This run uses the IHP SG13G2 PDK with a modified .lib file. The gates' delay, capacitance and power values were changed, so the results differ from those of the original IHP SG13G2. The other PDK files (.lef, .gds, wire RC) are unchanged.

===== src/rtl/div_avalon_mc.sv =====
// Multi-channel Avalon-MM radix-2 restoring divider: 2**CHW channels, each with its own
// register bank, FSM, done/dbz flags and irq enable. Define AVDIV_SIGNED_EN for signed division.
module div_avalon_mc #(
    parameter int W    = 32,
    parameter int CBIT = 6,
    parameter int CHW  = 1
) (
    input  logic               clk,
    input  logic               reset,
    input  logic [CHW+2:0]     div_address,
    input  logic               div_chipselect,
    input  logic               div_read,
    input  logic               div_write,
    input  logic [W-1:0]       div_writedata,
    output logic [W-1:0]       div_readdata,
    output logic               div_irq,
    output logic [(1<<CHW)-1:0] div_rdy
);
    localparam int NCH = 1 << CHW;

`ifdef AVDIV_SIGNED_EN
    localparam logic SGN_EN = 1'b1;
`else
    localparam logic SGN_EN = 1'b0;
`endif

    typedef enum logic [1:0] {S_IDLE, S_LOAD, S_OP, S_DONE} state_t;

    state_t          st_q  [NCH];
    state_t          st_d  [NCH];
    logic [W-1:0]    dvd_q [NCH];
    logic [W-1:0]    dvd_d [NCH];
    logic [W-1:0]    dvs_q [NCH];
    logic [W-1:0]    dvs_d [NCH];
    logic [W-1:0]    quo_q [NCH];
    logic [W-1:0]    quo_d [NCH];
    logic [W-1:0]    rem_q [NCH];
    logic [W-1:0]    rem_d [NCH];
    logic [W-1:0]    a_q   [NCH];
    logic [W-1:0]    a_d   [NCH];
    logic [W-1:0]    b_q   [NCH];
    logic [W-1:0]    b_d   [NCH];
    logic [W-1:0]    acc_q [NCH];
    logic [W-1:0]    acc_d [NCH];
    logic [CBIT-1:0] cnt_q [NCH];
    logic [CBIT-1:0] cnt_d [NCH];
    logic [W:0]      part  [NCH];
    logic [W:0]      diff  [NCH];

    logic [NCH-1:0]  ie_q, ie_d, done_q, done_d, dbz_q, dbz_d, sgn_q, sgn_d;
    logic [NCH-1:0]  negq_q, negq_d, negr_q, negr_d, rdy_q, rdy_d;
    logic [W-1:0]    rdata_q, rdata_d;
    logic            irq_q, irq_d;

    logic [CHW-1:0]  sel_ch;
    logic [2:0]      sel_reg;
    logic            wr_en, rd_en;

    assign sel_ch  = div_address[CHW+2:3];
    assign sel_reg = div_address[2:0];
    assign wr_en   = div_chipselect & div_write;
    assign rd_en   = div_chipselect & div_read;

    function automatic logic [W-1:0] magnitude(input logic [W-1:0] x, input logic sgn);
        return (sgn && x[W-1]) ? -x : x;
    endfunction

    function automatic logic [W-1:0] apply_sign(input logic [W-1:0] mag, input logic neg);
        return neg ? -mag : mag;
    endfunction

    // Trial subtraction; with acc < divisor the difference fits in W bits, so bit W is the borrow.
    always_comb begin
        for (int c = 0; c < NCH; c++) begin
            part[c] = {acc_q[c], a_q[c][W-1]};
            diff[c] = part[c] - {1'b0, b_q[c]};
        end
    end

    always_comb begin
        rdata_d = rdata_q;
        irq_d   = |(done_q & ie_q);
        ie_d    = ie_q;
        done_d  = done_q;
        dbz_d   = dbz_q;
        sgn_d   = sgn_q;
        negq_d  = negq_q;
        negr_d  = negr_q;
        rdy_d   = rdy_q;
        for (int c = 0; c < NCH; c++) begin
            st_d[c]  = st_q[c];
            dvd_d[c] = dvd_q[c];
            dvs_d[c] = dvs_q[c];
            quo_d[c] = quo_q[c];
            rem_d[c] = rem_q[c];
            a_d[c]   = a_q[c];
            b_d[c]   = b_q[c];
            acc_d[c] = acc_q[c];
            cnt_d[c] = cnt_q[c];

            if (wr_en && sel_ch == CHW'(c)) begin
                case (sel_reg)
                    3'd0: dvd_d[c] = div_writedata;
                    3'd1: dvs_d[c] = div_writedata;
                    3'd2: begin
                        if (div_writedata[0] && st_q[c] == S_IDLE) begin
                            st_d[c]  = S_LOAD;
                            a_d[c]   = dvd_q[c];
                            b_d[c]   = dvs_q[c];
                            sgn_d[c] = div_writedata[1] & SGN_EN;
                            done_d[c] = 1'b0;
                            dbz_d[c]  = 1'b0;
                            rdy_d[c]  = 1'b0;
                        end
                    end
                    3'd5: ie_d[c] = div_writedata[0];
                    default: ;
                endcase
            end

            // Engine registers belong to the FSM; bank writes above never touch them while busy.
            case (st_q[c])
                S_LOAD: begin
                    a_d[c]    = magnitude(a_q[c], sgn_q[c]);
                    b_d[c]    = magnitude(b_q[c], sgn_q[c]);
                    negq_d[c] = sgn_q[c] & (a_q[c][W-1] ^ b_q[c][W-1]);
                    negr_d[c] = sgn_q[c] & a_q[c][W-1];
                    dbz_d[c]  = (b_q[c] == '0);
                    acc_d[c]  = '0;
                    cnt_d[c]  = CBIT'(W);
                    st_d[c]   = S_OP;
                end
                S_OP: begin
                    if (!diff[c][W]) begin
                        acc_d[c] = diff[c][W-1:0];
                        a_d[c]   = {a_q[c][W-2:0], 1'b1};
                    end else begin
                        acc_d[c] = part[c][W-1:0];
                        a_d[c]   = {a_q[c][W-2:0], 1'b0};
                    end
                    cnt_d[c] = cnt_q[c] - CBIT'(1);
                    if (cnt_q[c] == CBIT'(1)) st_d[c] = S_DONE;
                end
                S_DONE: begin
                    // Divide-by-zero falls out naturally: all-ones magnitude and R = |A| re-signed.
                    quo_d[c]  = apply_sign(a_q[c], negq_q[c]);
                    rem_d[c]  = apply_sign(acc_q[c], negr_q[c]);
                    done_d[c] = 1'b1;
                    rdy_d[c]  = 1'b1;
                    st_d[c]   = S_IDLE;
                end
                default: ;
            endcase
        end

        if (rd_en) begin
            case (sel_reg)
                3'd0: rdata_d = dvd_q[sel_ch];
                3'd1: rdata_d = dvs_q[sel_ch];
                3'd2: begin
                    rdata_d      = '0;
                    rdata_d[3:0] = {sgn_q[sel_ch], dbz_q[sel_ch], done_q[sel_ch], rdy_q[sel_ch]};
                end
                3'd3: rdata_d = quo_q[sel_ch];
                3'd4: rdata_d = rem_q[sel_ch];
                3'd5: begin
                    rdata_d    = '0;
                    rdata_d[0] = ie_q[sel_ch];
                end
                default: rdata_d = '0;
            endcase
        end
    end

    always_ff @(posedge clk or posedge reset) begin
        if (reset) begin
            for (int c = 0; c < NCH; c++) begin
                st_q[c]  <= S_IDLE;
                dvd_q[c] <= '0;
                dvs_q[c] <= '0;
                quo_q[c] <= '0;
                rem_q[c] <= '0;
                a_q[c]   <= '0;
                b_q[c]   <= '0;
                acc_q[c] <= '0;
                cnt_q[c] <= '0;
            end
            ie_q    <= '0;
            done_q  <= '0;
            dbz_q   <= '0;
            sgn_q   <= '0;
            negq_q  <= '0;
            negr_q  <= '0;
            rdy_q   <= '1;
            rdata_q <= '0;
            irq_q   <= 1'b0;
        end else begin
            for (int c = 0; c < NCH; c++) begin
                st_q[c]  <= st_d[c];
                dvd_q[c] <= dvd_d[c];
                dvs_q[c] <= dvs_d[c];
                quo_q[c] <= quo_d[c];
                rem_q[c] <= rem_d[c];
                a_q[c]   <= a_d[c];
                b_q[c]   <= b_d[c];
                acc_q[c] <= acc_d[c];
                cnt_q[c] <= cnt_d[c];
            end
            ie_q    <= ie_d;
            done_q  <= done_d;
            dbz_q   <= dbz_d;
            sgn_q   <= sgn_d;
            negq_q  <= negq_d;
            negr_q  <= negr_d;
            rdy_q   <= rdy_d;
            rdata_q <= rdata_d;
            irq_q   <= irq_d;
        end
    end

    assign div_readdata = rdata_q;
    assign div_irq      = irq_q;
    assign div_rdy      = rdy_q;

endmodule


===== config.mk =====
export PLATFORM = ihp-sg13g2
export DESIGN_NAME = div_avalon_mc
export DESIGN_NICKNAME = d
export VERILOG_FILES = /design/src/rtl/div_avalon_mc.sv
export SDC_FILE = /design/constraint.sdc
export NUM_CORES = 1
export LEC_CHECK = 0
export BUFFER_PORTS_ARGS = -buffer_cell sg13g2_buf_2
export CAP_MARGIN = 5
export CORE_MARGIN = 17
export CORE_UTILIZATION = 45
export DETAILED_ROUTE_END_ITERATION = 8
export LIB_FILES = /design/modified/sg13g2_stdcell_typ_1p20V_25C.lib
export MAX_ROUTING_LAYER = Metal4
export PLACE_DENSITY = 0.72
export SLEW_MARGIN = 40
export SYNTH_ARGS = -nofsm -noshare
export SYNTH_HDL_FRONTEND = slang
export SYNTH_SLANG_ARGS = --single-unit

===== constraint.sdc =====
create_clock -name clk -period 6.1 [get_ports clk]
set_input_delay 0.305 -clock clk [delete_from_list [all_inputs] [get_ports clk]]
set_output_delay 0.305 -clock clk [all_outputs]
set_load 0.02 [all_outputs]

===== ihp-sg13g2_excerpts/config.mk =====
# Excerpt of ihp-sg13g2/config.mk
# The design's config.mk overrides what is set with ?=.
export DONT_USE_CELLS += \
sg13g2_lgcp_1 \
sg13g2_sighold \
sg13g2_slgcp_1 \
sg13g2_dfrbp_2
export IO_PLACER_V ?= Metal2
export IO_PLACER_H ?= Metal3
export MIN_ROUTING_LAYER    ?= Metal2
export MAX_ROUTING_LAYER    ?= Metal5

===== ihp-sg13g2_excerpts/tech.lef =====
# Excerpt of ihp-sg13g2/lef/sg13g2_tech.lef
LAYER Metal2
  TYPE ROUTING ;
  DIRECTION VERTICAL ;
  PITCH 0.48 ;
  WIDTH 0.20 ;
END Metal2
LAYER Metal3
  TYPE ROUTING ;
  DIRECTION HORIZONTAL ;
  PITCH 0.42 ;
  WIDTH 0.20 ;
END Metal3
LAYER Metal4
  TYPE ROUTING ;
  DIRECTION VERTICAL ;
  PITCH 0.48 ;
  WIDTH 0.20 ;
END Metal4
LAYER Metal5
  TYPE ROUTING ;
  DIRECTION HORIZONTAL ;
  PITCH 0.42 ;
  WIDTH 0.20 ;
END Metal5
# Excerpt of ihp-sg13g2/lef/sg13g2_stdcell.lef
SITE CoreSite
  CLASS CORE ;
  SIZE 0.48 BY 3.78 ;
END CoreSite

===== ihp-sg13g2_excerpts/setRC.tcl =====
# Excerpt of ihp-sg13g2/setRC.tcl
# Resistance in kohm and capacitance in pF, per um of wire. Final timing uses extracted values instead.
set_layer_rc -layer Metal2 -resistance 2.53519E-03 -capacitance 1.69121E-04
set_layer_rc -layer Metal3 -resistance 1.54329E-03 -capacitance 1.82832E-04
set_layer_rc -layer Metal4 -resistance 6.31424E-04 -capacitance 1.66454E-04
set_layer_rc -layer Metal5 -resistance 6.84051E-04 -capacitance 8.57431E-05
set_wire_rc -signal -resistance 2.07259E-03 -capacitance 1.73072E-04
set_wire_rc -clock -resistance 2.48603E-03 -capacitance 1.44812E-04

===== ihp-sg13g2_excerpts/modified/cells.lib =====
/* modified .lib (not the original values) */
/* Excerpt of the modified library that the flow read. It holds, for a selection of cell families,
   the type with the most total area after synthesis (run 1). Some cells of the worst setup path
   after synthesis (run 1) are included. Some of that path's arcs have their delay table, with only
   the index points near the path's slews and loads. Where several tables fit an arc's edges, the
   slowest sets its delay; tables that set no delay on this path are left out. The other tables are
   samples, cut to their first index points. Other cells, attributes and tables are omitted. */
/* /design/modified/sg13g2_stdcell_typ_1p20V_25C.lib (modified) */
library (sg13g2_stdcell_typ_1p20V_25C) {
  delay_model : table_lookup;
  capacitive_load_unit (1,pf);
  leakage_power_unit : "1pW";
  time_unit : "1ns";
  voltage_unit : "1V";
  nom_voltage : 1.2;
  power_lut_template (POWER_7x7ds1) {
    variable_1 : input_transition_time;
    variable_2 : total_output_net_capacitance;
  }
  lu_table_template (TIMING_DELAY_7x7ds1) {
    variable_1 : input_net_transition;
    variable_2 : total_output_net_capacitance;
  }
  power_lut_template (passive_POWER_7x1ds1) {
    variable_1 : input_transition_time;
  }
  cell (sg13g2_a221oi_1) {
    area : 14.5152;
    pin (Y) {
      direction : "output";
      function : "!((A1*A2)+(B1*B2)+C1)";
      timing () {
        related_pin : "A1";
        timing_sense : negative_unate;
        timing_type : combinational;
        when : "(A2 * !B1 * !B2 * !C1)";
        cell_fall (TIMING_DELAY_7x7ds1) {
          index_1 ("0.0186, 0.0966");
          index_2 ("0.001, 0.0234, 0.039");
          values ( \
            "0.0466932, 0.137775, 0.197418", \
            "0.0795619, 0.176106, 0.235899" \
          );
        }
      }
    }
    pin (A1) {
      direction : "input";
      capacitance : 0.00210625;
    }
    pin (A2) {
      direction : "input";
      capacitance : 0.00213175;
    }
    pin (B1) {
      direction : "input";
      capacitance : 0.00207642;
    }
    pin (B2) {
      direction : "input";
      capacitance : 0.00214462;
    }
    pin (C1) {
      direction : "input";
      capacitance : 0.00202769;
    }
  }
  cell (sg13g2_a22oi_1) {
    area : 10.8486;
    cell_leakage_power : 209.686;
    pin (Y) {
      direction : "output";
      function : "!((A1*A2)+(B1*B2))";
    }
    pin (A1) {
      direction : "input";
      capacitance : 0.00220356;
    }
    pin (A2) {
      direction : "input";
      capacitance : 0.00219794;
    }
    pin (B1) {
      direction : "input";
      capacitance : 0.00215689;
    }
    pin (B2) {
      direction : "input";
      capacitance : 0.00214093;
    }
  }
  cell (sg13g2_and2_1) {
    area : 9.072;
    cell_leakage_power : 390.812;
    pin (X) {
      direction : "output";
      function : "(A*B)";
      timing () {
        related_pin : "A";
        timing_sense : positive_unate;
        timing_type : combinational;
        cell_rise (TIMING_DELAY_7x7ds1) {
          index_1 ("0.0186, 0.0966, 0.174");
          index_2 ("0.001, 0.0234, 0.039");
          values ( \
            "0.0397785, 0.0810492, 0.107271", \
            "0.0590923, 0.100947, 0.127123", \
            "0.0717666, 0.114117, 0.140429" \
          );
        }
      }
    }
    pin (A) {
      direction : "input";
      capacitance : 0.00266969;
    }
    pin (B) {
      direction : "input";
      capacitance : 0.00266293;
    }
  }
  cell (sg13g2_buf_1) {
    area : 7.2576;
    cell_leakage_power : 206.293;
    pin (X) {
      direction : "output";
      function : "A";
    }
    pin (A) {
      direction : "input";
      capacitance : 0.00194652;
    }
  }
  cell (sg13g2_buf_8) {
    area : 23.5872;
    pin (X) {
      direction : "output";
      function : "A";
      timing () {
        related_pin : "A";
        timing_sense : positive_unate;
        timing_type : combinational;
        cell_fall (TIMING_DELAY_7x7ds1) {
          index_1 ("0.0186, 0.0966");
          index_2 ("0.001, 0.1872, 0.312");
          values ( \
            "0.044759, 0.0912946, 0.116654", \
            "0.0711406, 0.118535, 0.143938" \
          );
        }
      }
    }
    pin (A) {
      direction : "input";
      capacitance : 0.00736657;
    }
  }
  cell (sg13g2_dfrbpq_1) {
    area : 48.9888;
    cell_leakage_power : 1118.03;
    pin (Q) {
      direction : "output";
      function : "IQ";
      timing () {
        related_pin : "CLK";
        timing_sense : non_unate;
        timing_type : rising_edge;
        cell_fall (TIMING_DELAY_7x7ds1) {
          index_1 ("0.0186, 0.0966");
          index_2 ("0.001, 0.0234, 0.039");
          values ( \
            "0.0956567, 0.129653, 0.151113", \
            "0.118974, 0.153049, 0.174594" \
          );
        }
      }
    }
    pin (CLK) {
      direction : "input";
      capacitance : 0.0026035;
      internal_power () {
        rise_power (passive_POWER_7x1ds1) {
          index_1 ("0.0186, 0.0966");
          values ( \
            "0.0194424, 0.0187625" \
          );
        }
      }
    }
    pin (D) {
      direction : "input";
      capacitance : 0.00133444;
    }
    pin (RESET_B) {
      direction : "input";
      capacitance : 0.00478146;
    }
    ff (IQ,IQN) {
      clear : "RESET_B'";
      clocked_on : "CLK";
      next_state : "D";
    }
  }
  cell (sg13g2_inv_1) {
    area : 5.4432;
    cell_leakage_power : 170.109;
    pin (Y) {
      direction : "output";
      function : "!(A)";
      timing () {
        related_pin : "A";
        timing_sense : negative_unate;
        timing_type : combinational;
        cell_rise (TIMING_DELAY_7x7ds1) {
          index_1 ("0.0186, 0.0966, 0.174");
          index_2 ("0.001, 0.0234, 0.039");
          values ( \
            "0.0121332, 0.0500892, 0.0756008", \
            "0.0235017, 0.0751536, 0.101682", \
            "0.029181, 0.0950077, 0.12463" \
          );
        }
      }
    }
    pin (A) {
      direction : "input";
      capacitance : 0.00278143;
    }
  }
  cell (sg13g2_mux2_1) {
    area : 18.144;
    cell_leakage_power : 416.313;
    pin (X) {
      direction : "output";
      function : "(!S*A0)+(S*A1)";
      timing () {
        related_pin : "A0";
        timing_sense : positive_unate;
        timing_type : combinational;
        cell_rise (TIMING_DELAY_7x7ds1) {
          index_1 ("0.0186, 0.0966");
          index_2 ("0.001, 0.0234");
          values ( \
            "0.0482127, 0.0913093", \
            "0.0698852, 0.113185" \
          );
        }
      }
      internal_power () {
        related_pin : "S";
        rise_power (POWER_7x7ds1) {
          index_1 ("0.0186, 0.0966, 0.174");
          index_2 ("0.001, 0.0234, 0.039");
          values ( \
            "0.00998445, 0.0104031, 0.0104334", \
            "0.00988397, 0.0102814, 0.0103456", \
            "0.00984965, 0.0101692, 0.010237" \
          );
        }
      }
    }
    pin (A0) {
      direction : "input";
      capacitance : 0.00239127;
    }
    pin (A1) {
      direction : "input";
      capacitance : 0.00248076;
    }
    pin (S) {
      direction : "input";
      capacitance : 0.00434327;
    }
  }
  cell (sg13g2_nand2_1) {
    area : 7.2576;
    cell_leakage_power : 115.369;
    pin (Y) {
      direction : "output";
      function : "!(A*B)";
    }
    pin (A) {
      direction : "input";
      capacitance : 0.00216445;
    }
    pin (B) {
      direction : "input";
      capacitance : 0.00223359;
    }
  }
  cell (sg13g2_nand4_1) {
    area : 10.8864;
    pin (Y) {
      direction : "output";
      function : "!(A*B*C*D)";
      timing () {
        related_pin : "B";
        timing_sense : negative_unate;
        timing_type : combinational;
        cell_fall (TIMING_DELAY_7x7ds1) {
          index_1 ("0.0186, 0.0966, 0.174");
          index_2 ("0.001, 0.0234, 0.039");
          values ( \
            "0.0470073, 0.164471, 0.245211", \
            "0.064089, 0.185609, 0.266745", \
            "0.0762538, 0.205653, 0.287386" \
          );
        }
      }
    }
    pin (A) {
      direction : "input";
      capacitance : 0.00215327;
    }
    pin (B) {
      direction : "input";
      capacitance : 0.00225775;
    }
    pin (C) {
      direction : "input";
      capacitance : 0.0022718;
    }
    pin (D) {
      direction : "input";
      capacitance : 0.00224951;
    }
  }
  cell (sg13g2_nor2_1) {
    area : 7.2576;
    cell_leakage_power : 155.896;
    pin (Y) {
      direction : "output";
      function : "!(A+B)";
    }
    pin (A) {
      direction : "input";
      capacitance : 0.00288865;
    }
    pin (B) {
      direction : "input";
      capacitance : 0.00277311;
    }
  }
  cell (sg13g2_nor2b_2) {
    area : 12.7008;
    pin (Y) {
      direction : "output";
      function : "!(A+!B_N)";
      timing () {
        related_pin : "B_N";
        timing_sense : positive_unate;
        timing_type : combinational;
        cell_fall (TIMING_DELAY_7x7ds1) {
          index_1 ("0.0186, 0.0966, 0.174");
          index_2 ("0.001, 0.0468");
          values ( \
            "0.0665471, 0.123288", \
            "0.101498, 0.159236", \
            "0.124908, 0.183972" \
          );
        }
      }
    }
    pin (A) {
      direction : "input";
      capacitance : 0.00538807;
    }
    pin (B_N) {
      direction : "input";
      capacitance : 0.00254645;
    }
  }
  cell (sg13g2_o21ai_1) {
    area : 9.072;
    cell_leakage_power : 188.694;
    pin (Y) {
      direction : "output";
      function : "!((A1+A2)*B1)";
      timing () {
        related_pin : "A2";
        timing_sense : negative_unate;
        timing_type : combinational;
        cell_fall (TIMING_DELAY_7x7ds1) {
          index_1 ("0.0186, 0.0966");
          index_2 ("0.001, 0.0234");
          values ( \
            "0.0342105, 0.116296", \
            "0.0544321, 0.146805" \
          );
        }
      }
      internal_power () {
        related_pin : "B1";
        rise_power (POWER_7x7ds1) {
          index_1 ("0.0186, 0.0966, 0.174");
          index_2 ("0.001, 0.0234, 0.039");
          values ( \
            "0.00289992, 0.00377931, 0.00376626", \
            "0.0026373, 0.00337515, 0.00344188", \
            "0.0028912, 0.00312745, 0.00336094" \
          );
        }
      }
    }
    pin (A1) {
      direction : "input";
      capacitance : 0.00279839;
    }
    pin (A2) {
      direction : "input";
      capacitance : 0.0027727;
    }
    pin (B1) {
      direction : "input";
      capacitance : 0.00266399;
    }
  }
  cell (sg13g2_or2_1) {
    area : 9.072;
    cell_leakage_power : 236.684;
    pin (X) {
      direction : "output";
      function : "(A+B)";
      timing () {
        related_pin : "A";
        timing_sense : positive_unate;
        timing_type : combinational;
        cell_rise (TIMING_DELAY_7x7ds1) {
          index_1 ("0.0186, 0.0966, 0.174");
          index_2 ("0.001, 0.0234");
          values ( \
            "0.0434024, 0.0942026", \
            "0.0720184, 0.123222", \
            "0.0904727, 0.142345" \
          );
        }
      }
    }
    pin (A) {
      direction : "input";
      capacitance : 0.00232062;
    }
    pin (B) {
      direction : "input";
      capacitance : 0.00215929;
    }
  }
  cell (sg13g2_xnor2_1) {
    area : 14.5152;
    cell_leakage_power : 484.97;
    pin (Y) {
      direction : "output";
      function : "!(A^B)";
      timing () {
        related_pin : "B";
        timing_sense : positive_unate;
        timing_type : combinational;
        when : "A";
        cell_rise (TIMING_DELAY_7x7ds1) {
          index_1 ("0.0186, 0.0966");
          index_2 ("0.001, 0.0234");
          values ( \
            "0.0462889, 0.0917293", \
            "0.0682251, 0.11469" \
          );
        }
      }
    }
    pin (A) {
      direction : "input";
      capacitance : 0.00489096;
    }
    pin (B) {
      direction : "input";
      capacitance : 0.00442683;
    }
  }
}

The following results are with the modified .lib, not the original.
# Use of the excerpt's cells after synthesis (run 1)
# synth_cell_usage
cell	count	area_um2
dfrbpq_1	505	24739.3
mux2_1	286	5189.2
o21ai_1	336	3048.2
buf_1	326	2366.0
nand2_1	291	2112.0
xnor2_1	87	1262.8
a22oi_1	113	1225.9
a221oi_1	74	1074.1
inv_1	123	669.5
nor2_1	72	522.5
buf_8	9	212.3
and2_1	21	190.5
nand4_1	14	152.4
or2_1	5	45.4
nor2b_2	2	25.4
types not in the excerpt (20)	424	4439.8
total	2688	47275.4

# Cell delays on the worst setup path before layout (run 1)
# No wires, ideal clock.
# synth_launch
path_type	reg2reg
launch_clock_arrival_ns	0.0000
# synth_arcs
cell	arc	edge_in_out	input_slew_ns	load_cap_pF	arc_delay_ns
dfrbpq_1	CLK to Q	rise to fall	0.0000	0.0072	0.0996
buf_8	A to X	fall to fall	0.0201	0.0099	0.0475
nor2b_2	B_N to Y	fall to fall	0.0138	0.0092	0.0746
a221oi_1	B2 to Y	fall to rise	0.0304	0.0033	0.1205
buf_4	A to X	rise to rise	0.1016	0.0110	0.0872
o21ai_1	A1 to Y	rise to fall	0.0228	0.0062	0.0610
a21o_1	A2 to X	fall to fall	0.0491	0.0072	0.1191
buf_8	A to X	fall to fall	0.0364	0.0098	0.0530
a21o_2	A1 to X	fall to fall	0.0142	0.0068	0.1130
a21oi_2	A1 to Y	fall to rise	0.0332	0.0075	0.0607
buf_8	A to X	rise to rise	0.0552	0.0140	0.0559
a221oi_1	A1 to Y	rise to fall	0.0159	0.0030	0.0538
buf_4	A to X	fall to fall	0.0635	0.0133	0.0657
a221oi_1	B2 to Y	fall to rise	0.0191	0.0023	0.1083
buf_2	A to X	rise to rise	0.0897	0.0070	0.0707
nand4_1	B to Y	rise to fall	0.0210	0.0022	0.0538
nand4_1	C to Y	fall to rise	0.0430	0.0033	0.0332
buf_4	A to X	rise to rise	0.0265	0.0119	0.0596
a21o_1	B1 to X	rise to rise	0.0212	0.0045	0.0586
nand3_1	A to Y	rise to fall	0.0311	0.0072	0.0571
buf_8	A to X	fall to fall	0.0582	0.0340	0.0665
buf_16	A to X	fall to fall	0.0209	0.0551	0.0524
nor3_2	C to Y	fall to rise	0.0187	0.0044	0.0588
xnor2_1	B to Y	rise to rise	0.0628	0.0029	0.0627
o21ai_1	A2 to Y	rise to fall	0.0419	0.0013	0.0416
# synth_capture
t_arrival_ns	1.7349
t_required_ns	6.0244
path_slack_ns	4.2896

The following results are with the modified .lib, not the original.
==> results of run 1 <==
==> routing by layer <==
| metal | up-vias | GRT usage, % | part of all wire [%] |
|---|---|---|---|
| Metal3 | 656 | 16.6 | 47 |
| Metal5 | - | - | 0 |
| Metal2 | 9516 | 23.7 | 50 |
| Metal4 | 0 | 0.0691 | 3.8 |
| Metal1 | 9724 | - | - |
==> cells in the mapped netlist (3+ instances only) <==
| library cell | count | area share [%] |
|---|---|---|
| nor2b_1 | 55 | 1.1 |
| a21oi_2 | 3 | 0.092 |
| a21oi_1 | 83 | 1.6 |
| nand3b_1 | 7 | 0.19 |
| buf_1 | 326 | 5.0 |
| nand2b_1 | 66 | 1.3 |
| inv_1 | 123 | 1.4 |
| buf_4 | 6 | 0.18 |
| nor4_1 | 28 | 0.64 |
| buf_2 | 9 | 0.17 |
| a22oi_1 | 113 | 2.6 |
| nand4_1 | 14 | 0.32 |
| xnor2_1 | 87 | 2.7 |
| nand2_1 | 291 | 4.5 |
| nor2_1 | 72 | 1.1 |
| o21ai_1 | 336 | 6.4 |
| or2_1 | 5 | 0.096 |
| nor2_2 | 29 | 0.67 |
| nand3_1 | 30 | 0.58 |
| a221oi_1 | 74 | 2.3 |
| nor3_1 | 34 | 0.65 |
| mux2_1 | 286 | 11 |
| xor2_1 | 47 | 1.4 |
| a21o_1 | 16 | 0.43 |
| or3_1 | 3 | 0.081 |
| and2_1 | 21 | 0.40 |
| dfrbpq_1 | 505 | 52 |
| buf_8 | 9 | 0.45 |
==> cell type report <==
cell class	count	area (sq um)	share of cell area [%]
sequential	505	24700	48.6
multi-input combinational	1709	19100	37.5
clock buffer	82	3720	7.30
timing repair buffer	354	2710	5.31
inverter	123	670	1.31
clock inverter	1	5.44	0.0107
==> worst register-to-register path, stage delays in order (launching register included) <==
cell      delay [ps]
dfrbpq_1         120
nor2b_2          120
a221oi_1         120
o21ai_1          140
a21oi_1          120
nor4_2           120
a21oi_2          120
a221oi_1         350
a221oi_1         180
nand4_1           50
nand4_1          130
o21ai_1           70
nand3_1          230
buf_1            170
buf_1            160
nor2_2            90
xnor2_1           50
o21ai_1           70
==> how the worst max path moves through the flow <==
stage	from	end	slack [ps]	depth (start not counted)
2_1_floorplan	reset	a_q[0]	1240	1
3_3_place_gp	b_q[32]	acc_q[45]	3820	17
3_5_place_dp	b_q[32]	acc_q[44]	3710	17
4_1_cts	b_q[32]	acc_q[46]	3670	17
5_1_grt	b_q[32]	acc_q[44]	3360	17
6_report	b_q[32]	acc_q[44]	3600	17
==> registers in the layout, summed over array words and instances, names as in the netlist <==
name,cells
div_readdata,32
ie_q,2
div_rdy,2
div_irq,1
st_q,4
dvd_q,64
cnt_q,12
dbz_q,2
a_q,64
dvs_q,64
rem_q,64
acc_q,64
b_q,64
done_q,2
quo_q,64
==> where the power goes <==
group          switching, uW  internal (uW)
registers                334           9130
clock network            923           3540
logic                    801            931
total                   2060          13600
==> stage by stage <==
stage          hold WS (ps)  instances  utilization (%)  area, sq um  total power (uW)
3_5_place_dp            172       2691             45.4        47200             11200
2_1_floorplan           161       2688                -        47300             11100
6_report                172       2774             49.0        50900             15700
5_1_grt                 184       2774             49.0        50900             16000
4_1_cts                 174       2774             49.0        50900             15600
3_3_place_gp            169       2691             45.4        47200             11100
==> kinds of logic after synthesis <==
logic type	synth area share [%]
xor+xnor	4.11
buf+inv	7.32
mux	11.0
simple gates	11.8
flops	52.3
compound gates	13.5
==> key figures, run 1 <==
Place
  • IO Port Bufs: 75
  • GPL Wtd Cong: 0.642
  • Worst slack, placed: between 3000 and 4000 ps
  • DP HPWL: between 70,000 and 80,000 um

Clock tree
  • Post-CTS setup buffer count: 0
  • # clock sinks: around 510
  • Hold_buf cts: 0
  • Clock root buffer master: buf_16
  • Reg clk slew, reported paths: about 20 ps
  • Num CTS Buffers: between 80 and 90
  • H-tree depth reported by CTS: 4
  • Skew-Pair Late Insertion Delay: ~210 ps
  • Post-CTS resize count: 0
  • CTS tree: built
  • Deepest clock path buffer count: 3

Critical path
  • Internal reg-to-reg setup slack: 3600 ps
  • R2R Path Start: b_q[32]
  • CP endpoint kind: flip-flop
  • Crit-path leading delay family: compound AO/OA/AOI/OAI gates
  • Buf+Inv Stages, Crit Path: 2
  • Critical Path Start Type: flip-flop
  • Reg2reg path depth: 17
  • Worst path cell trace: nor2b_2 -> a221oi_1 -> o21ai_1 -> a21oi_1 -> nor4_2 -> a21oi_2 -> a221oi_1 -> a221oi_1 -> nand4_1 -> nand4_1 -> o21ai_1 -> nand3_1 -> buf_1 -> buf_1 -> nor2_2 -> xnor2_1 -> o21ai_1
  • RR Endpoint: acc_q[44]
  • Critical path required time: around 6200 ps
  • Largest stage delay on the critical path: 350 ps
  • Worst Path Max Fanout: 8
  • Slowest CP cell: a221oi_1
  • Crit path DAT: about 2600 ps
  • WS Path Type: flip-flop to flip-flop

Drt
  • Routed Metal2 length: between 40,000 and 50,000 um
  • First-pass iteration count of the detailed router: 5
  • Routed wire length: a little under 100,000 um
  • WL Metal3: between 40,000 and 50,000 um
  • Metal4 routed WL: roughly 3700 um
  • WL/cell: about 36 um
  • Antenna viol nets, final: 0
  • Post-route DRC: 0
  • Vias/cell: 7.17
  • Via Count: roughly 20,000
  • 1st-iter DRT viols: about 1,400

Timing
  • Setup violation total in the final timing report: 0
  • Post-route setup slack: between 3000 and 4000 ps
  • Fmax: about 0.40 GHz
  • Slew headroom: 66.7%
  • Slew Viols, Final: 0
  • Skew final: approximately 6.7 ps
  • Period utilization: about two fifths
  • RSZ-0062 raised after global routing: false
  • Final critical-path required period: about 2500 ps
  • Setup TNS: 0 ps
  • Final Hold Fails: 0
  • Max-fanout violation count: 1
  • Slew @ Worst Pin: ~830 ps

Global routing
  • Initial antenna violation count: 0
  • Largest net degree at the start of global routing: 17
  • Total gr overflow: 0
  • First-pass GRT wire length: roughly 150,000 um
  • All-Layer GR Usage: 13.7%
  • Number of global-route vias before repair: 20,100

Status
  • Violations in the final reports: max-fanout violations
  • Outcome: finished, violations left

Synthesis
  • Syn Area/Cell: around 18 sq um
  • Synth Warn #: 1
  • Most common flop cell mapped by yosys: dfrbpq_1
  • Mapped Cells: between 2,000 and 3,000
  • Yosys cell types: 35
  • Post-synthesis sequential area ratio: roughly 52%
  • Synth Register Bits: 505
  • Cell Area, Synth: 47,300 sq um
  • Syn Nets: 2,729

Layout
  • Final #Nets: between 2,000 and 3,000
  • Commonest non-fill, non-tap cell in the layout: dfrbpq_1
  • Fill cells: 5,682
  • Share of post-route cells with drive strength above 1: about 7.1%
  • Most frequent cells in the layout: dfrbpq_1 (505), o21ai_1 (336), nand2_1 (291), mux2_1 (286), buf_1 (279)
  • # diodes: 0
  • Syn-to-layout area delta: 7.69%

Worst hold path
  • Worst hold-check path type: flip-flop to flip-flop
  • Hold path cells: 2
  • Min-Delay Endpoint: div_readdata[4]
  • Origin of the worst min-delay path: div_readdata[4]

Power and ir drop
  • LEAKAGE: 8.14 uW
  • Power per cell area: between 300 and 400 nW/um^2
  • Peak supply drop: ~5.5 mV

Floorplanning
  • Die X: about 360 um
  • Die Area: 128,000 sq um
  • IO Pins: 76
  • Row count: between 80 and 90
  • Starting Density: 45.5%
  • Number of well taps: 0
  • Die height: between 300 and 400 um
  • Core ar.: between 100,000 and 150,000 sq um

Run
  • Max-cap violations: 0
(Power assumes the default switching activity.)
==> run 2: changes to the inputs <==
Settings changed: PLACE_DENSITY 0.72 to 0.74.
Clock period 6.1 ns to 2.18 ns, I/O delays scaled along.
The following results are with the modified .lib, not the original.
==> run 2 against run 1 <==
The flow still finishes with violations (max-fanout violations). Routed wire length up 0.25%. Total power rose to 2.8 times the previous value. Critical path depth up 1. Setup slack worse by 3500 ps. Register-to-register slack worse by 3500 ps. Sequential share of layout area down 0.23 points. Die area unchanged. Final area up 0.48%. Critical path type unchanged. Critical endpoint is now acc_q[27]. Highest routed layer unchanged.
==> key figures, run 2 (synthesized netlist as in run 1, its figures left out) <==
Layout
  • Final instance area: 51,200 sq um (+0.48%)
  • Final #Nets: 2,843 (+0.99%)
  • # diodes: 0 (unchanged)
  • Syn-to-layout area delta: 8.22%
  • Share of post-route cells with drive strength above 1: 7.78% (+0.71 points)
  • Commonest non-fill, non-tap cell in the layout: dfrbpq_1
  • Most frequent cells in the layout: dfrbpq_1 (505), o21ai_1 (336), nand2_1 (291), mux2_1 (286), buf_1 (286)

Power and ir drop
  • LEAKAGE: 8.14 uW (about the same)
  • Power per cell area: 860 nW/um^2 (+180%)
  • Pwr Total: 44,000 uW (+180%)
  • Peak supply drop: 14.7 mV (+170%)

Clock tree
  • Num CTS Buffers: 81 (unchanged)
  • CTS tree: built
  • Reg clk slew, reported paths: 20 ps (about the same)
  • H-tree depth reported by CTS: 4 (unchanged)
  • # clock sinks: 505 (unchanged)
  • Hold_buf cts: 0 (unchanged)
  • Skew-Pair Late Insertion Delay: 200 ps (about the same)
  • Deepest clock path buffer count: 3 (unchanged)
  • Clock root buffer master: buf_16

Critical path
  • Cell mode on critical path: o21ai_1
  • Crit path DAT: 2170 ps (-460 ps)
  • R2R Path Start: b_q[0]
  • Worst path cell trace: nor2b_2 -> a221oi_1 -> buf_2 -> o21ai_1 -> a21oi_2 -> nor4_2 -> nand3b_1 -> a22oi_1 -> nor2_2 -> a221oi_1 -> o21ai_1 -> a21oi_1 -> xor2_1 -> buf_2 -> buf_1 -> nand2_1 -> xnor2_1 -> o21ai_1
  • CP endpoint kind: flip-flop
  • Slowest CP cell: a221oi_1
  • Critical Path Start Type: flip-flop
  • WS Path Type: flip-flop to flip-flop
  • Critical path required time: 2300 ps (-3930 ps)
  • Largest stage delay on the critical path: 190 ps (-160 ps)
  • Worst Path Max Fanout: 6 (-2)
  • Worst Setup SP: b_q[0]

Drt
  • Post-route DRC: 0 (unchanged)
  • First-pass iteration count of the detailed router: 5 (unchanged)
  • Via Count: 20,100 (+0.86%)
  • Routed Metal2 length: 49,000 um (-0.42%)
  • Metal4 routed WL: 4510 um (+21%)
  • WL Metal3: 45,800 um (-0.73%)
  • Antenna viol nets, final: 0 (unchanged)
  • WL/cell: 35.4 um (-0.75%)
  • Routed wire length: 99,300 um (+0.25%)
  • 1st-iter DRT viols: 1,356 (-2.9%)
  • Vias/cell: 7.16 (-0.15%)

Timing
  • Setup violation total in the final timing report: 0 (unchanged)
  • Final Hold Fails: 0 (unchanged)
  • Final critical-path required period: 2050 ps (-456 ps)
  • Post-route setup slack: 135 ps (-3460 ps)
  • Setup TNS: 0 ps (unchanged)
  • Fmax: 0.489 GHz (+22%)
  • Period utilization: 93.8% (+53 points)
  • Slew headroom: 82.2% (+15 points)
  • Max-fanout violation count: 1 (unchanged)
  • Slew Viols, Final: 0 (unchanged)
  • Slew @ Worst Pin: 447 ps (-387 ps)
  • Skew final: 5.05 ps (-1.68 ps)

Floorplanning
  • Number of well taps: 0 (unchanged)
  • IO Pins: 76 (unchanged)
  • Starting Density: 45.5% (unchanged)
  • Row count: 85 (unchanged)
  • Die X: 358 um (unchanged)
  • Die height: 358 um (unchanged)
  • Die Area: 128,000 sq um (unchanged)
  • Core ar.: 104,000 sq um (unchanged)

Worst hold path
  • Origin of the worst min-delay path: div_writedata[15]
  • Worst hold-check path type: input pin to flip-flop

Global routing
  • First-pass GRT wire length: 150,000 um (+0.12%)
  • Total gr overflow: 0 (unchanged)
  • All-Layer GR Usage: 13.7% (+0.044 points)
  • Largest net degree at the start of global routing: 17 (unchanged)
  • Number of global-route vias before repair: 20,100 (-0.26%)
  • Initial antenna violation count: 0 (unchanged)

Place
  • IO Port Bufs: 75 (unchanged)
  • DP HPWL: 77,000 um (-0.23%)
  • GPL Wtd Cong: 0.676 (+5.2%)
  • Worst slack, placed: 88.0 ps (-3620 ps)
  • Post-DP Area: 47,400 sq um (+0.36%)

Status
  • Outcome: finished, violations left
  • Violations in the final reports: max-fanout violations

Run
  • Max-cap violations: 0 (unchanged)
[run 2: cell types whose count changed in the layout (fill, tap and decap cells not counted)]
cell and delta:
buf_2 +21, inv_1 -1, inv_4 +1, buf_1 +7
[run 2: repair_timing]
item / CTS / global route
gates resized for setup: 0 / 1
setup endpoints to repair: 0 / 54
setup buffers: 0 / 9
endpoints found under the hold margin: 0 / 0
[run 2: area by class of cell]
class,instances,area (sq um)
clock buffers,82,3720
clock inverters,1,5.44
fillers,5628,52800
inverters,123,675
multi-input cells,1709,19100
flip-flops and latches,505,24700
repair buffers,382,2950
[run 2: through the flow]
step	hold WS, ps	utilization, %	std cells
2_1_floorplan	161	-	2688
3_3_place_gp	168	45.6	2710
3_5_place_dp	171	45.6	2710
4_1_cts	1.25	49.1	2793
5_1_grt	6.89	49.2	2802
6_report	49.2	49.2	2802
[run 2: worst paths after layout]
path                                     to  slack [ps]  cells past startpoint
max                               acc_q[27]         130                     18
min                               dvd_q[15]          50                      2
max reg2reg                       acc_q[27]         130                     18
min reg2reg                div_readdata[14]         170                      2
max in group asynchronous            a_q[3]        1350                      7
min in group asynchronous         dvs_q[49]          70                      2
[run 2: per-layer routing]
layer,part of all wire (%),vias to the layer above,global-route usage (%)
Metal1,-,9776,-
Metal2,49,9557,24.0
Metal3,46,734,16.3
Metal4,4.5,0,0.243
Metal5,0,-,-
[run 2: power by group]
group / switching [uW] / internal (uW) / total [uW]
logic: 2300 / 2720 / 5020
registers: 924 / 25500 / 26500
clock network: 2610 / 9920 / 12500
total: 5830 / 38200 / 44000
[run 2: critical path: cells and delay by family (launching register included)]
family                    cells  cell delay, ps
AOI/OAI and AO/OA             8             970
and+or+nand+nor               5             400
buffers and inverters         3             290
xor gates and xnor gates      2             190
DFF                           1             120
==> run 3: changes to the inputs <==
Settings changed: PLACE_DENSITY 0.74 to not set, PLACE_DENSITY_LB_ADDON set to 0.2.
The following results are with the modified .lib, not the original.
==> run 3 against run 2 <==
The flow still finishes with violations (max-fanout violations). Maximum frequency grew 2.9%. Largest power group unchanged. Clock-buffer cell count is the same. Routed wire length grew 5.0%. First-iteration DRC count shrank 13%.
==> key figures, run 3 (synthesized netlist as in run 1, its figures left out) <==
Status
  • Outcome: finished, violations left
  • Violations in the final reports: max-fanout violations

Critical path
  • Worst Setup SP: b_q[32]
  • R2R Path Start: b_q[32]
  • Worst path cell trace: nor2b_2 -> a221oi_1 -> buf_2 -> o21ai_1 -> a21o_1 -> a21o_2 -> a21oi_2 -> a221oi_1 -> buf_2 -> buf_1 -> a22oi_1 -> nand4_1 -> nand4_1 -> buf_2 -> o21ai_1 -> nand3_1 -> buf_2 -> buf_2 -> nor2_2 -> xnor2_1 -> o21ai_1
  • Cell mode on critical path: buf_2
  • Critical path required time: 2320 ps (+20 ps)
  • WS Path Type: flip-flop to flip-flop
  • Critical Path Start Type: flip-flop
  • RR Endpoint: acc_q[46]
  • Largest stage delay on the critical path: 150 ps (-40 ps)
  • Slowest CP cell: a21o_1
  • Worst Path Max Fanout: 7 (+1)
  • Crit path DAT: 2120 ps (-50 ps)
  • Buf+Inv Stages, Crit Path: 6 (+3)
  • CP endpoint kind: flip-flop
  • Reg2reg path depth: 21 (+3)
  • Internal reg-to-reg setup slack: 190 ps (+60 ps)
  • Crit-path leading delay family: compound AO/OA/AOI/OAI gates
  • Stages on the worst setup path: 21 (+3)

Timing
  • Slew headroom: 80.5% (-1.6 points)
  • Final Hold Fails: 0 (unchanged)
  • Skew final: 6.15 ps (+1.10 ps)
  • Setup TNS: 0 ps (unchanged)
  • Max-fanout violation count: 1 (unchanged)
  • Slew Viols, Final: 0 (unchanged)
  • Fmax: 0.503 GHz (+2.9%)
  • Setup violation total in the final timing report: 0 (unchanged)
  • Period utilization: 91.2% (-2.6 points)
  • Post-route setup slack: 192 ps (+57.5 ps)
  • Slew @ Worst Pin: 488 ps (+40.4 ps)
  • Final critical-path required period: 1990 ps (-57.5 ps)

Clock tree
  • Num CTS Buffers: 81 (unchanged)
  • CTS tree: built
  • Skew-Pair Late Insertion Delay: 220 ps (+20 ps)
  • Reg clk slew, reported paths: 20 ps (about the same)
  • H-tree depth reported by CTS: 4 (unchanged)
  • Post-CTS resize count: 0 (unchanged)
  • Clock root buffer master: buf_16
  • # clock sinks: 505 (unchanged)
  • Deepest clock path buffer count: 3 (unchanged)

Drt
  • Vias/cell: 6.98 (-2.6%)
  • First-pass iteration count of the detailed router: 4 (-1)
  • WL Metal3: 48,300 um (+5.3%)
  • Post-route DRC: 0 (unchanged)
  • Metal4 routed WL: 3520 um (-22%)
  • 1st-iter DRT viols: 1,184 (-13%)
  • Routed wire length: 104,000 um (+5.0%)
  • WL/cell: 37.0 um (+4.3%)
  • Antenna viol nets, final: 0 (unchanged)
  • Routed Metal2 length: 52,500 um (+7.2%)
  • Via Count: 19,700 (-1.9%)

Power and ir drop
  • Power per cell area: 856 nW/um^2 (-0.49%)
  • Pwr Total: 44,100 uW (about the same)
  • Peak supply drop: 23.8 mV (+62%)
  • LEAKAGE: 8.07 uW (-0.78%)

Floorplanning
  • Core ar.: 104,000 sq um (unchanged)
  • Row count: 85 (unchanged)
  • IO Pins: 76 (unchanged)
  • Die Area: 128,000 sq um (unchanged)
  • Starting Density: 45.5% (unchanged)
  • Die X: 358 um (unchanged)
  • Number of well taps: 0 (unchanged)
  • Die height: 358 um (unchanged)

Run
  • Max-cap violations: 0 (unchanged)

Place
  • Worst slack, placed: 82.8 ps (-5.13 ps)
  • GPL Wtd Cong: 0.648 (-4.2%)
  • DP HPWL: 81,400 um (+5.7%)
  • Post-DP Area: 47,400 sq um (about the same)
  • IO Port Bufs: 75 (unchanged)
  • # placed instances: 2,713 (+0.11%)

Layout
  • Most frequent cells in the layout: dfrbpq_1 (505), o21ai_1 (336), nand2_1 (291), buf_1 (287), mux2_1 (286)
  • Final instance area: 51,500 sq um (+0.56%)
  • Final #Nets: 2,863 (+0.70%)
  • Post-Layout Cell Count: 2,822 (+0.71%)
  • # diodes: 0 (unchanged)
  • Commonest non-fill, non-tap cell in the layout: dfrbpq_1
  • Syn-to-layout area delta: 8.83%
  • Share of post-route cells with drive strength above 1: 7.87% (+0.087 points)

Global routing
  • All-Layer GR Usage: 14.6% (+0.82 points)
  • Total gr overflow: 0 (unchanged)
  • Initial antenna violation count: 0 (unchanged)
  • First-pass GRT wire length: 155,000 um (+2.8%)
  • Largest net degree at the start of global routing: 17 (unchanged)
  • Number of global-route vias before repair: 20,100 (+0.28%)

Worst hold path
  • Worst hold-check path type: input pin to flip-flop
  • Min-Delay Endpoint: dvd_q[54]
  • Origin of the worst min-delay path: div_writedata[22]
  • Hold path cells: 2 (unchanged)
[run 3: final cells by class]
type                       instances  area [sq um]
fill                            5684         52500
sequential                       505         24700
multi-input combinational       1709         19100
clock buffer                      82          3720
timing repair buffer             402          3240
inverter                         123           675
clock inverter                     1          5.44
[run 3: worst max path at each step]
stage | to | slack, ps
2_1_floorplan | acc_q[60] | 370
3_3_place_gp | acc_q[10] | 150
3_5_place_dp | acc_q[14] | 80
4_1_cts | acc_q[14] | 70
5_1_grt | acc_q[49] | -10
6_report | acc_q[46] | 190
[run 3: what timing repair did]
action / 4_1_cts / 5_1_grt
hold buffers: 12 / 3
endpoints found under the setup margin: 0 / 47
setup buffers: 0 / 11
hold endpoints to repair: 27 / 8
[run 3: where the power goes]
part / switching [uW] / internal, uW
registers: 944 / 25600
clock network: 2630 / 9910
logic: 2260 / 2760
total: 5830 / 38200
[run 3: per-stage QoR]
step / utilization (%) / hold slack (ps)
after global routing: 49.5 / 3.77
after floorplan: - / 161
after detailed placement: 45.6 / 171
after global placement: 45.6 / 168
final: 49.5 / 51.4
after CTS: 49.4 / 0.0309
[run 3: per-layer routing]
metal | vias up | share of wire, % | track usage, %
Metal1 | 9829 | - | -
Metal2 | 9359 | 50 | 25.3
Metal3 | 501 | 46 | 17.4
Metal4 | 0 | 3.4 | 0.257
Metal5 | - | 0 | -
